### config.mk
export PLATFORM = ihp-sg13g2
export DESIGN_NAME = mem_stage_lsu
export DESIGN_NICKNAME = d
export VERILOG_FILES = /design/src/rtl/lsu_pkg.sv /design/src/rtl/lsu_align.sv /design/src/rtl/mem_stage_lsu.sv
export SDC_FILE = /design/constraint.sdc
export NUM_CORES = 1
export LEC_CHECK = 0
export BUFFER_PORTS_ARGS = -buffer_cell sg13g2_buf_2
export CAP_MARGIN = 0
export CORE_MARGIN = 35
export CORE_UTILIZATION = 45
export DETAILED_ROUTE_END_ITERATION = 8
export GPL_TIMING_DRIVEN = 0
export PLACE_DENSITY = 0.89
export SLEW_MARGIN = 20
export SYNTH_ARGS = -nofsm -noshare
export SYNTH_HDL_FRONTEND = slang
export SYNTH_SLANG_ARGS = --single-unit
### constraint.sdc
create_clock -name clk_i -period 1.3 [get_ports clk_i]
set_input_delay 0.195 -clock clk_i [delete_from_list [all_inputs] [get_ports clk_i]]
set_output_delay 0.195 -clock clk_i [all_outputs]
set_load 0.01 [all_outputs]
### src/rtl/lsu_pkg.sv
// lsu_pkg: shared definitions for the memory-stage load/store unit.
//   - lsu_state_e : access sequencer states
//   - OP_LOAD / OP_STORE : major opcodes that select a memory access
//   - F3_* : func3 encodings for access size and signedness
//   - byte_en() : byte-lane mask for a given size and byte offset
package lsu_pkg;

  typedef enum logic [1:0] {
    IDLE = 2'd0,
    REQ  = 2'd1,
    WAIT = 2'd2,
    DONE = 2'd3
  } lsu_state_e;

  localparam logic [6:0] OP_LOAD  = 7'b0000011;
  localparam logic [6:0] OP_STORE = 7'b0100011;

  localparam logic [2:0] F3_LB  = 3'b000;
  localparam logic [2:0] F3_LH  = 3'b001;
  localparam logic [2:0] F3_LW  = 3'b010;
  localparam logic [2:0] F3_LBU = 3'b100;
  localparam logic [2:0] F3_LHU = 3'b101;

  // size: func3[1:0] (00 byte, 01 half, others word); off: address bits [1:0]
  function automatic logic [3:0] byte_en(input logic [1:0] size, input logic [1:0] off);
    case (size)
      2'b00:   return 4'b0001 << off;
      2'b01:   return 4'b0011 << off;
      default: return 4'b1111;
    endcase
  endfunction

endpackage

### src/rtl/lsu_align.sv
// lsu_align: combinational lane steering for the load/store unit.
// Ports:
//   func3      in  3  : access size / signedness
//   addr_lo    in  2  : byte offset within the word
//   is_store   in  1  : access is a store (LBU/LHU encodings are illegal then)
//   store_data in  32 : right-justified store data
//   rdata      in  32 : raw word returned by the bus
//   be         out 4  : byte enables
//   wdata      out 32 : store data shifted onto its byte lanes
//   load_data  out 32 : selected lane, sign- or zero-extended
//   fault      out 1  : illegal func3 or misaligned address
module lsu_align
  import lsu_pkg::*;
(
  input  logic [2:0]  func3,
  input  logic [1:0]  addr_lo,
  input  logic        is_store,
  input  logic [31:0] store_data,
  input  logic [31:0] rdata,
  output logic [3:0]  be,
  output logic [31:0] wdata,
  output logic [31:0] load_data,
  output logic        fault
);

  logic [7:0]  lane_b;
  logic [15:0] lane_h;
  logic        illegal;
  logic        misalign;

  assign lane_b = rdata[{addr_lo, 3'b000} +: 8];
  // Halfwords are only ever aligned here, so addr_lo[1] alone picks the lane.
  assign lane_h = addr_lo[1] ? rdata[31:16] : rdata[15:0];

  always_comb begin
    illegal = 1'b0;
    case (func3)
      F3_LB, F3_LH, F3_LW: illegal = 1'b0;
      F3_LBU, F3_LHU:      illegal = is_store;
      default:             illegal = 1'b1;
    endcase
  end

  assign misalign = ((func3[1:0] == 2'b01) && addr_lo[0]) ||
                    ((func3[1:0] == 2'b10) && (addr_lo != 2'b00));
  assign fault    = illegal | misalign;

  assign be    = byte_en(func3[1:0], addr_lo);
  assign wdata = store_data << {addr_lo, 3'b000};

  always_comb begin
    load_data = '0;
    case (func3)
      F3_LB:   load_data = {{24{lane_b[7]}}, lane_b};
      F3_LH:   load_data = {{16{lane_h[15]}}, lane_h};
      F3_LW:   load_data = rdata;
      F3_LBU:  load_data = {24'd0, lane_b};
      F3_LHU:  load_data = {16'd0, lane_h};
      default: load_data = '0;
    endcase
  end

endmodule

### src/rtl/mem_stage_lsu.sv
// mem_stage_lsu: memory-stage load/store unit. Turns the load or store held in
// the EX/MEM register into one valid/ready bus request, stalls the pipeline
// until the access finishes and returns extended load data to writeback.
// Optional feature macro: LSU_TIMEOUT_EN (WAIT watchdog, drives bus_error_o).
// Ports:
//   clk_i, rst_i            : clock, synchronous active-high reset
//   alu_out_m, write_data_m : effective byte address, right-justified store data
//   opcode_m, func3_m       : instruction opcode and access size/signedness
//   mem_write_m             : store qualifier
//   stall_o                 : hold request for EX/MEM and upstream registers
//   load_data_o             : registered, extended load result
//   access_fault_o          : one-cycle pulse on misalignment / illegal func3
//   bus_error_o             : one-cycle pulse on watchdog timeout
//   req_*                   : request channel (valid/ready, addr, we, be, wdata)
//   rsp_valid_i, rsp_rdata_i: response channel (read data or write ack)
// Request fields are decoded from the EX/MEM inputs, which the stall holds
// steady for the whole access.
module mem_stage_lsu
  import lsu_pkg::*;
#(
  parameter int DW             = 32,
  parameter int TIMEOUT_CYCLES = 64
) (
  input  logic          clk_i,
  input  logic          rst_i,
  input  logic [DW-1:0] alu_out_m,
  input  logic [DW-1:0] write_data_m,
  input  logic [6:0]    opcode_m,
  input  logic [2:0]    func3_m,
  input  logic          mem_write_m,
  output logic          stall_o,
  output logic [DW-1:0] load_data_o,
  output logic          access_fault_o,
  output logic          bus_error_o,
  output logic          req_valid_o,
  input  logic          req_ready_i,
  output logic [DW-1:0] req_addr_o,
  output logic          req_we_o,
  output logic [3:0]    req_be_o,
  output logic [DW-1:0] req_wdata_o,
  input  logic          rsp_valid_i,
  input  logic [DW-1:0] rsp_rdata_i
);

  if (DW != 32) begin : g_dw_chk
    $error("mem_stage_lsu: only DW=32 is supported");
  end
  if (TIMEOUT_CYCLES < 1) begin : g_timeout_chk
    $error("mem_stage_lsu: TIMEOUT_CYCLES must be at least 1");
  end

  lsu_state_e    state_q, state_d;
  logic          is_load, is_store, mem_op;
  logic          align_fault, fault_start, timeout;
  logic [DW-1:0] ext_data;
  logic [DW-1:0] load_data_q;
  logic          fault_q, req_valid_q;

  assign is_load  = (opcode_m == OP_LOAD);
  assign is_store = (opcode_m == OP_STORE) && mem_write_m;
  assign mem_op   = is_load || is_store;

  lsu_align u_align (
    .func3      (func3_m),
    .addr_lo    (alu_out_m[1:0]),
    .is_store   (is_store),
    .store_data (write_data_m),
    .rdata      (rsp_rdata_i),
    .be         (req_be_o),
    .wdata      (req_wdata_o),
    .load_data  (ext_data),
    .fault      (align_fault)
  );

  assign fault_start = (state_q == IDLE) && mem_op && align_fault;

`ifdef LSU_TIMEOUT_EN
  localparam int CNT_W = $clog2(TIMEOUT_CYCLES + 1);
  logic [CNT_W-1:0] wait_cnt_q;
  logic             bus_err_q;

  always_ff @(posedge clk_i) begin
    if (rst_i) begin
      wait_cnt_q <= '0;
      bus_err_q  <= 1'b0;
    end else begin
      if ((state_q == REQ) && req_ready_i) wait_cnt_q <= '0;
      else if (state_q == WAIT)            wait_cnt_q <= wait_cnt_q + CNT_W'(1);
      bus_err_q <= (state_q == WAIT) && !rsp_valid_i && timeout;
    end
  end

  // Fires on the TIMEOUT_CYCLES-th WAIT cycle without a response.
  assign timeout     = (state_q == WAIT) && (wait_cnt_q == CNT_W'(TIMEOUT_CYCLES - 1));
  assign bus_error_o = bus_err_q;
`else
  assign timeout     = 1'b0;
  assign bus_error_o = 1'b0;
`endif

  always_comb begin
    state_d = state_q;
    case (state_q)
      IDLE:    if (mem_op) state_d = align_fault ? DONE : REQ;
      REQ:     if (req_ready_i) state_d = WAIT;
      WAIT:    if (rsp_valid_i || timeout) state_d = DONE;
      DONE:    state_d = IDLE;
      default: state_d = IDLE;
    endcase
  end

  always_ff @(posedge clk_i) begin
    if (rst_i) begin
      state_q     <= IDLE;
      req_valid_q <= 1'b0;
      fault_q     <= 1'b0;
      load_data_q <= '0;
    end else begin
      state_q     <= state_d;
      req_valid_q <= (state_d == REQ);
      fault_q     <= fault_start;
      if (fault_start || ((state_q == WAIT) && !rsp_valid_i && timeout))
        load_data_q <= '0;
      else if ((state_q == WAIT) && rsp_valid_i)
        load_data_q <= is_load ? ext_data : '0;
    end
  end

  // DONE drops the stall so the EX/MEM register can advance without re-issue.
  assign stall_o        = ((state_q == IDLE) && mem_op) || (state_q == REQ) || (state_q == WAIT);
  assign req_valid_o    = req_valid_q;
  assign req_addr_o     = {alu_out_m[DW-1:2], 2'b00};
  assign req_we_o       = is_store;
  assign load_data_o    = load_data_q;
  assign access_fault_o = fault_q;

endmodule
==> flow_summary_export.csv, run 1 <==
group,metric,value,unit
floorplan,fp-row-count,27,
synth,dominantRegCellSynth,"dfrbpq_1",
synth,postSynthRegisterBits,36,
route,ant_nets,0,
synth,ys.warnings.count,1,
synth,ys_types,27,
worst_hold_path,timing.hold.worst.class,"in2reg",
critical_path,timing_worst_setup_path_type,"in2out",
cells_and_area,final_core_utilization,71.85,%
place,gp_congestion,0.6504,
clock_tree,ctsHtreeMaxLevel,3,
grt,antenna_found_initial,0,
grt,groute.layer.metal4.usage,0.1403,%
grt,globalRoute.busiestLayer,"Metal2",
job,max_cap_violations,0,
cells_and_area,finished_layout_cells,674,
clock_tree,tritoncts.num_buffers,9,
grt,first_pass_grt_wire_length,31.00,mm
floorplan,initial_utilization,47.42,%
cells_and_area,flow.area_growth_from_synthesis,51.52,%
synth,syn-instance-count,406,
grt,pin_count_of_the_biggest_net_entering_global_routing,9,
floorplan,fp.dieW,177.3,µm
route,route.final.wire_length,22.80,mm
floorplan,design.die.area,31430,µm²
critical_path,cp.arrival,1100,ps
synth,synth_largest_area_cell,"dfrbpq_1",
critical_path,cp_data_required_time,1110,ps
timing,headroom_to_the_max_slew_limit,85.60,%
timing,post-route-period-util,99.74,%
synth,synth_top_cells_by_area,"dfrbpq_1 34%, a21oi_1 9.8%, nand2_1 8.4%, o21ai_1 8.1%, and2_1 7.2%",
floorplan,design.core.area,10920,µm²
synth,synthesis.area,5180,µm²
critical_path,critPathLaunchType,"primary input",
route,vias_per_cell,5.639,
pwr,power.leakage,249.5,nW
route,dr_total_vias,3801,
grt,grt_util_metal3,17.20,%
grt,via_count_of_the_first_global_routing_pass,3842,
place,dp_cells,650,
cells_and_area,insertedDiodeCount,0,
timing,fanout_violations,0,
timing,finalCriticalPeriod,1297,ps
place,place.detailed.hpwl,19.56,mm
route,route.detailed.wl_per_inst,33.82,µm
floorplan,floorplan.tapcells,0,
pwr,maximum_ir_drop_on_the_vdd_rail,5.597,mV
timing,final.setup_skew,5.753,ps
route,post-route-drc-count,0,
clock_tree,clkSinkCount,36,
floorplan,die_y,177.3,µm
route,dr.first_iter.drc_count,269,
clock_tree,cts_hold_repair.buffers,0,
clock_tree,clk_latency,220,ps
synth,yosys.cell_count.top_type,"nand2_1",
timing,max_freq,771.2,MHz
cells_and_area,final_nets,783,
pwr,power.density,337.9,nW/µm²
synth,synth.avg_cell_area,12.76,µm²
grt,track_usage,9.225,%
clock_tree,clock_tree.root_cell,"buf_4",
timing,worst_tran_pin_value,361.2,ps
synth,netlist.area_leader.share,34.05,%
cells_and_area,proportion_of_layout_cells_with_a_drive_suffix_above_1,36.05,%
synth,ys_seq_area_share,34.05,%
clock_tree,clock_tree_from_tritoncts,"built",
pwr,design_power_total,2.652,mW
grt,grt.overflow.total,0,
status,status,"finished, final reports clean",
clock_tree,clk_pin_slew,40,ps
critical_path,worstPathMaxFanout,8,
route,detailedRoute.firstPassIterationCount,4,
floorplan,io-pin-count,216,
timing,finalHoldViolCount,0,
place,port_buffers,180,
synth,synth_top_cells_by_count,"60 x nand2_1, 56 x a21oi_1, 50 x buf_1",
clock_tree,clock_path_buffers,2,
timing,setup_violations,0,
grt,metal2_usage,19.75,%
timing,final_max_slew_viol_count,0,
critical_path,worstSetupEndpointType,"primary output",
area by class of cell:
| cell class | instances | area (µm²) |
|---|---|---|
| Inverter | 5 | 30.84 |
| Tie cell | 39 | 283.0 |
| Timing Repair Buffer | 221 | 2179 |
| Buffer | 59 | 526.2 |
| Clock inverter | 4 | 21.77 |
| Multi-Input combinational cell | 301 | 2910 |
| Fill cell | 536 | 3075 |
| Sequential cell | 36 | 1767 |
| Clock buffer | 9 | 130.6 |
critical path, cell delays in order:
cell	delay, ps
buf_2	70
buf_2	90
buf_4	100
inv_2	50
buf_4	120
buf_2	110
buf_8	90
nand2_1	80
o21ai_1	60
buf_2	120
per-layer routing:
| layer | routed length, µm | part of all wire, % |
|---|---|---|
| Metal3 | 11850 | 52 |
| Metal5 | 38 | 0.17 |
| Metal4 | 897 | 3.9 |
| Metal2 | 10010 | 44 |
flip-flops by register name (all words and copies together), names as in the netlist:
name and flops:
state_q 2, load_data_o 32, access_fault_o 1, req_valid_o 1
cells in the final DEF (no fill, tap or decap), types with 3 or more instances in the layout:
cell and instances:
buf_2 201, buf_1 60, nand2_1 57, a21oi_1 55
o21ai_1 46, and2_1 41, tiehi 36, dfrbpq_1 34
mux2_1 18, a22oi_1 18, buf_4 14, buf_8 12
nor2b_1 12, nor2_1 11, nand2b_1 11, inv_1 7
a21o_1 7, or2_1 6, nand2_2 3, nor4_2 3
tielo 3
cell families (layout without fill, tap and decap cells):
group,count (synthesis),after routing,share of synthesized area [%]
compound gates,129,129,23.91
buf+inv,67,298,10.05
flops,36,36,34.05
mux,18,18,6.306
other cells,2,39,0.2802
simple gates,154,154,25.40
path summary, 6_finish.rpt:
| kind | slack, ps | depth (start not counted) | to | from |
|---|---|---|---|---|
| max | 3 | 10 | req_wdata_o[31] | alu_out_m[0] |
| min | 110 | 2 | state_q[0] | rst_i |
| max reg2reg | 60 | 8 | load_data_o[26] | state_q[0] |
| min reg2reg | 290 | 2 | load_data_o[16] | load_data_o[16] |
per-stage QoR:
step | cell area [µm²] | setup WS, ps | hold slack, ps | TNS [ps]
global route | 7849 | -23.98 | 88.62 | -84.41
detailed placement | 7278 | -704.6 | 283.7 | -23420
CTS | 7686 | 3.111 | 102.0 | 0
finish | 7849 | 3.374 | 114.4 | 0
global placement | 7082 | -299.9 | 281.1 | -6476
floorplan | 5449 | 134.2 | 247.7 | 0
where the power goes:
part | internal (mW) | switching (mW) | total [mW]
combinational | 0.301 | 0.320 | 0.621
clock | 0.263 | 0.271 | 0.534
sequential | 1.50 | 0.000805 | 1.50
total | 2.06 | 0.592 | 2.65
what timing repair did:
| item | 4_1_cts | 5_1_grt |
|---|---|---|
| gates resized for setup | 44 | 21 |
| setup endpoints to repair | 56 | 53 |
| pin swaps | 3 | 6 |
| setup buffers | 8 | 6 |
| endpoints found under the hold margin | 0 | 0 |
No activity file was read; power rests on OpenSTA's default activity.
==> run 2: changes to the inputs <==
Settings changed: CORE_UTILIZATION 45 to 46, SYNTH_HIERARCHICAL set to 1.
==> run 2 against run 1 <==
Critical path depth unchanged. Non-clock buffer count down 3. Sequential share of layout area down 0.34 points. Sequential power about the same. Utilization down 2.4 points. Setup slack better by 16 ps. Clock skew down 2.3 ps. Worst hold slack worse by 5.3 ps. Power up 1.3%. Global-route usage down 0.59 points. Final cell count down 3.9%. Clock-buffer cell count unchanged. Critical endpoint is now load_data_o[20].
==> flow_summary_export.csv, run 2 <==
group,metric,value,unit
critical_path,crit_path_start,"alu_out_m[0]",
floorplan,design.core.area,11480,µm²
grt,track_usage,8.635,%
route,ant_nets,0,
floorplan,fp-row-count,28,
cells_and_area,finished_layout_cells,648,
cells_and_area,proportion_of_layout_cells_with_a_drive_suffix_above_1,42.90,%
cells_and_area,layout.cells.most_common,"buf_2",
critical_path,worst_r2r_path_depth,8,
floorplan,initial_utilization,47.39,%
synth,ys_types,32,
timing,finalCriticalPeriod,1281,ps
timing,headroom_to_the_max_slew_limit,86.37,%
cells_and_area,final_nets,757,
critical_path,timing_worst_setup_path_type,"in2reg",
timing,fanout_violations,0,
route,route.final.wire_length,22.15,mm
synth,ys_seq_area_share,32.42,%
place,port_buffers,180,
route,dr_total_vias,3669,
cells_and_area,postLayoutCellArea,7971,µm²
cells_and_area,insertedDiodeCount,0,
grt,antenna_found_initial,0,
critical_path,critPathLaunchType,"primary input",
critical_path,worstPathMaxFanout,8,
floorplan,design.die.area,31960,µm²
timing,finalHoldViolCount,0,
critical_path,ff2ff_setup_slack,120,ps
clock_tree,tritoncts.num_buffers,9,
floorplan,io-pin-count,216,
route,detailedRoute.firstPassIterationCount,4,
synth,synth.avg_cell_area,14.17,µm²
timing,setup_violations,0,
place,place.detailed.hpwl,19.57,mm
route,route.detailed.wl_per_inst,34.18,µm
timing,final.setup_skew,3.414,ps
grt,grt.overflow.total,0,
worst_hold_path,hold_path_startpoint,"rst_i",
clock_tree,ctsHtreeMaxLevel,3,
route,post-route-drc-count,0,
timing,post-route-period-util,98.54,%
clock_tree,clk_latency,220,ps
route,vias_per_cell,5.662,
floorplan,fp.dieW,178.8,µm
timing,final_max_slew_viol_count,0,
synth,synthesis.area,5441,µm²
pwr,power.density,337.2,nW/µm²
clock_tree,clock_tree.root_cell,"buf_4",
timing,max_freq,780.6,MHz
worst_hold_path,hold_path_depth,2,
pwr,power.leakage,286.1,nW
floorplan,die_y,178.8,µm
job,max_cap_violations,0,
grt,via_count_of_the_first_global_routing_pass,3582,
cells_and_area,largest_register_ffs,32,
cells_and_area,most-common-layout-cells,"194 x buf_2, 56 x buf_1, 48 x a22oi_1",
place,dpl-instance-area,7546,µm²
synth,netlist.area_leader.share,32.42,%
critical_path,cp_data_required_time,1410,ps
clock_tree,clock_path_buffers,2,
critical_path,worstSetupEndpointType,"flip-flop",
timing,timing.hold.ws,109.1,ps
synth,synth_top_cells_by_count,"48 x a22oi_1, 45 x nand2_1, 42 x buf_1",
critical_path,r2r-start,"state_q[0]",
clock_tree,clock_tree_from_tritoncts,"built",
synth,synth_largest_area_cell,"dfrbpq_1",
synth,postSynthRegisterBits,36,
critical_path,cp.arrival,1390,ps
place,gp_congestion,0.6536,
timing,worst_tran_pin_value,341.7,ps
grt,first_pass_grt_wire_length,29.33,mm
place,dp_cells,628,
worst_hold_path,timing.hold.worst.class,"in2reg",
synth,syn-instance-count,384,
synth,synth_top_cells_by_area,"dfrbpq_1 32%, a22oi_1 9.6%, nand2_1 6.0%, nor2_2 6.0%, buf_1 5.6%",
pwr,maximum_ir_drop_on_the_vdd_rail,4.042,mV
synth,dominantRegCellSynth,"dfrbpq_1",
route,dr.first_iter.drc_count,198,
cells_and_area,layout.filler_cells,561,
clock_tree,clk_pin_slew,40,ps
synth,ys.warnings.count,4,
grt,pin_count_of_the_biggest_net_entering_global_routing,9,
clock_tree,clkSinkCount,36,
synth,yosys.cell_count.top_type,"a22oi_1",
status,status,"finished, final reports clean",
timing,setup_tns,0,ps
cells_and_area,flow.area_growth_from_synthesis,46.48,%
floorplan,floorplan.tapcells,0,
[run 2: cell count changes after synthesis, sizes merged, moves of 4 or more]
| cell | delta |
|---|---|
| a21o | -6 |
| or2 | -4 |
| and2 | -27 |
| o21ai | -22 |
| mux4 | +5 |
| nand2 | -15 |
| inv | +5 |
| mux2 | -5 |
| nor2 | +32 |
| a22oi | +30 |
| a21oi | -19 |
[run 2: final timing paths]
path	endpoint
worst max-delay path	load_data_o[20]
worst min-delay path	state_q[0]
worst max register to register	load_data_o[27]
worst min register to register	load_data_o[13]
[run 2: area by class of cell]
class / count / area, µm² / area share [%]
clock inverters: 4 / 21.77 / 0.2732
repair buffers: 214 / 2056 / 25.79
flip-flops and latches: 36 / 1767 / 22.17
clock buffers: 9 / 130.6 / 1.639
plain buffers: 63 / 758.4 / 9.515
inverters: 10 / 54.43 / 0.6829
tie cells: 39 / 283.0 / 3.551
multi-input cells: 273 / 2899 / 36.38
[run 2: report_power, final]
group          switching (mW)  internal (mW)  total, mW
registers            0.000774           1.50       1.50
logic                   0.338          0.322      0.660
clock network           0.268          0.263      0.531
[run 2: critical path, stage by stage]
cell	delay, ps
buf_2	70
buf_8	80
buf_4	120
mux2_1	180
a221oi_1	180
buf_4	150
buf_1	150
a21oi_1	110
a22oi_1	110
nor2_2	50
[run 2: cells by family after synthesis]
family | count (synthesis) | synth area share, %
flops | 36 | 32.42
mux | 18 | 7.839
other cells | 2 | 0.2668
simple gates | 144 | 23.85
compound gates | 111 | 21.25
buf+inv | 73 | 14.38
[run 2: what timing repair did]
item / CTS / global route
gates resized for setup: 27 / 14
pin swaps: 2 / 5
endpoints found under the setup margin: 64 / 31
setup buffers: 4 / 3
hold buffers: 0 / 0
[run 2: metrics by stage]
step / utilization [%] / power (mW) / worst slack [ps]
finish: 69.42 / 2.688 / 18.92
global route: 69.42 / 2.793 / -3.748
CTS: 68.38 / 2.669 / 14.38
detailed placement: 65.72 / 2.123 / -785.4
global placement: 64.02 / 2.093 / -204.1
floorplan: - / 1.841 / 9.537
[run 2: routing by layer]
metal	track usage (%)	routed length [µm]	share of wire, %	up-vias
Metal5	0	10	0.045	-
Metal3	16.44	11980	54	163
Metal2	17.96	9214	42	1683
Metal1	-	-	-	1821
Metal4	0.2372	951	4.3	2
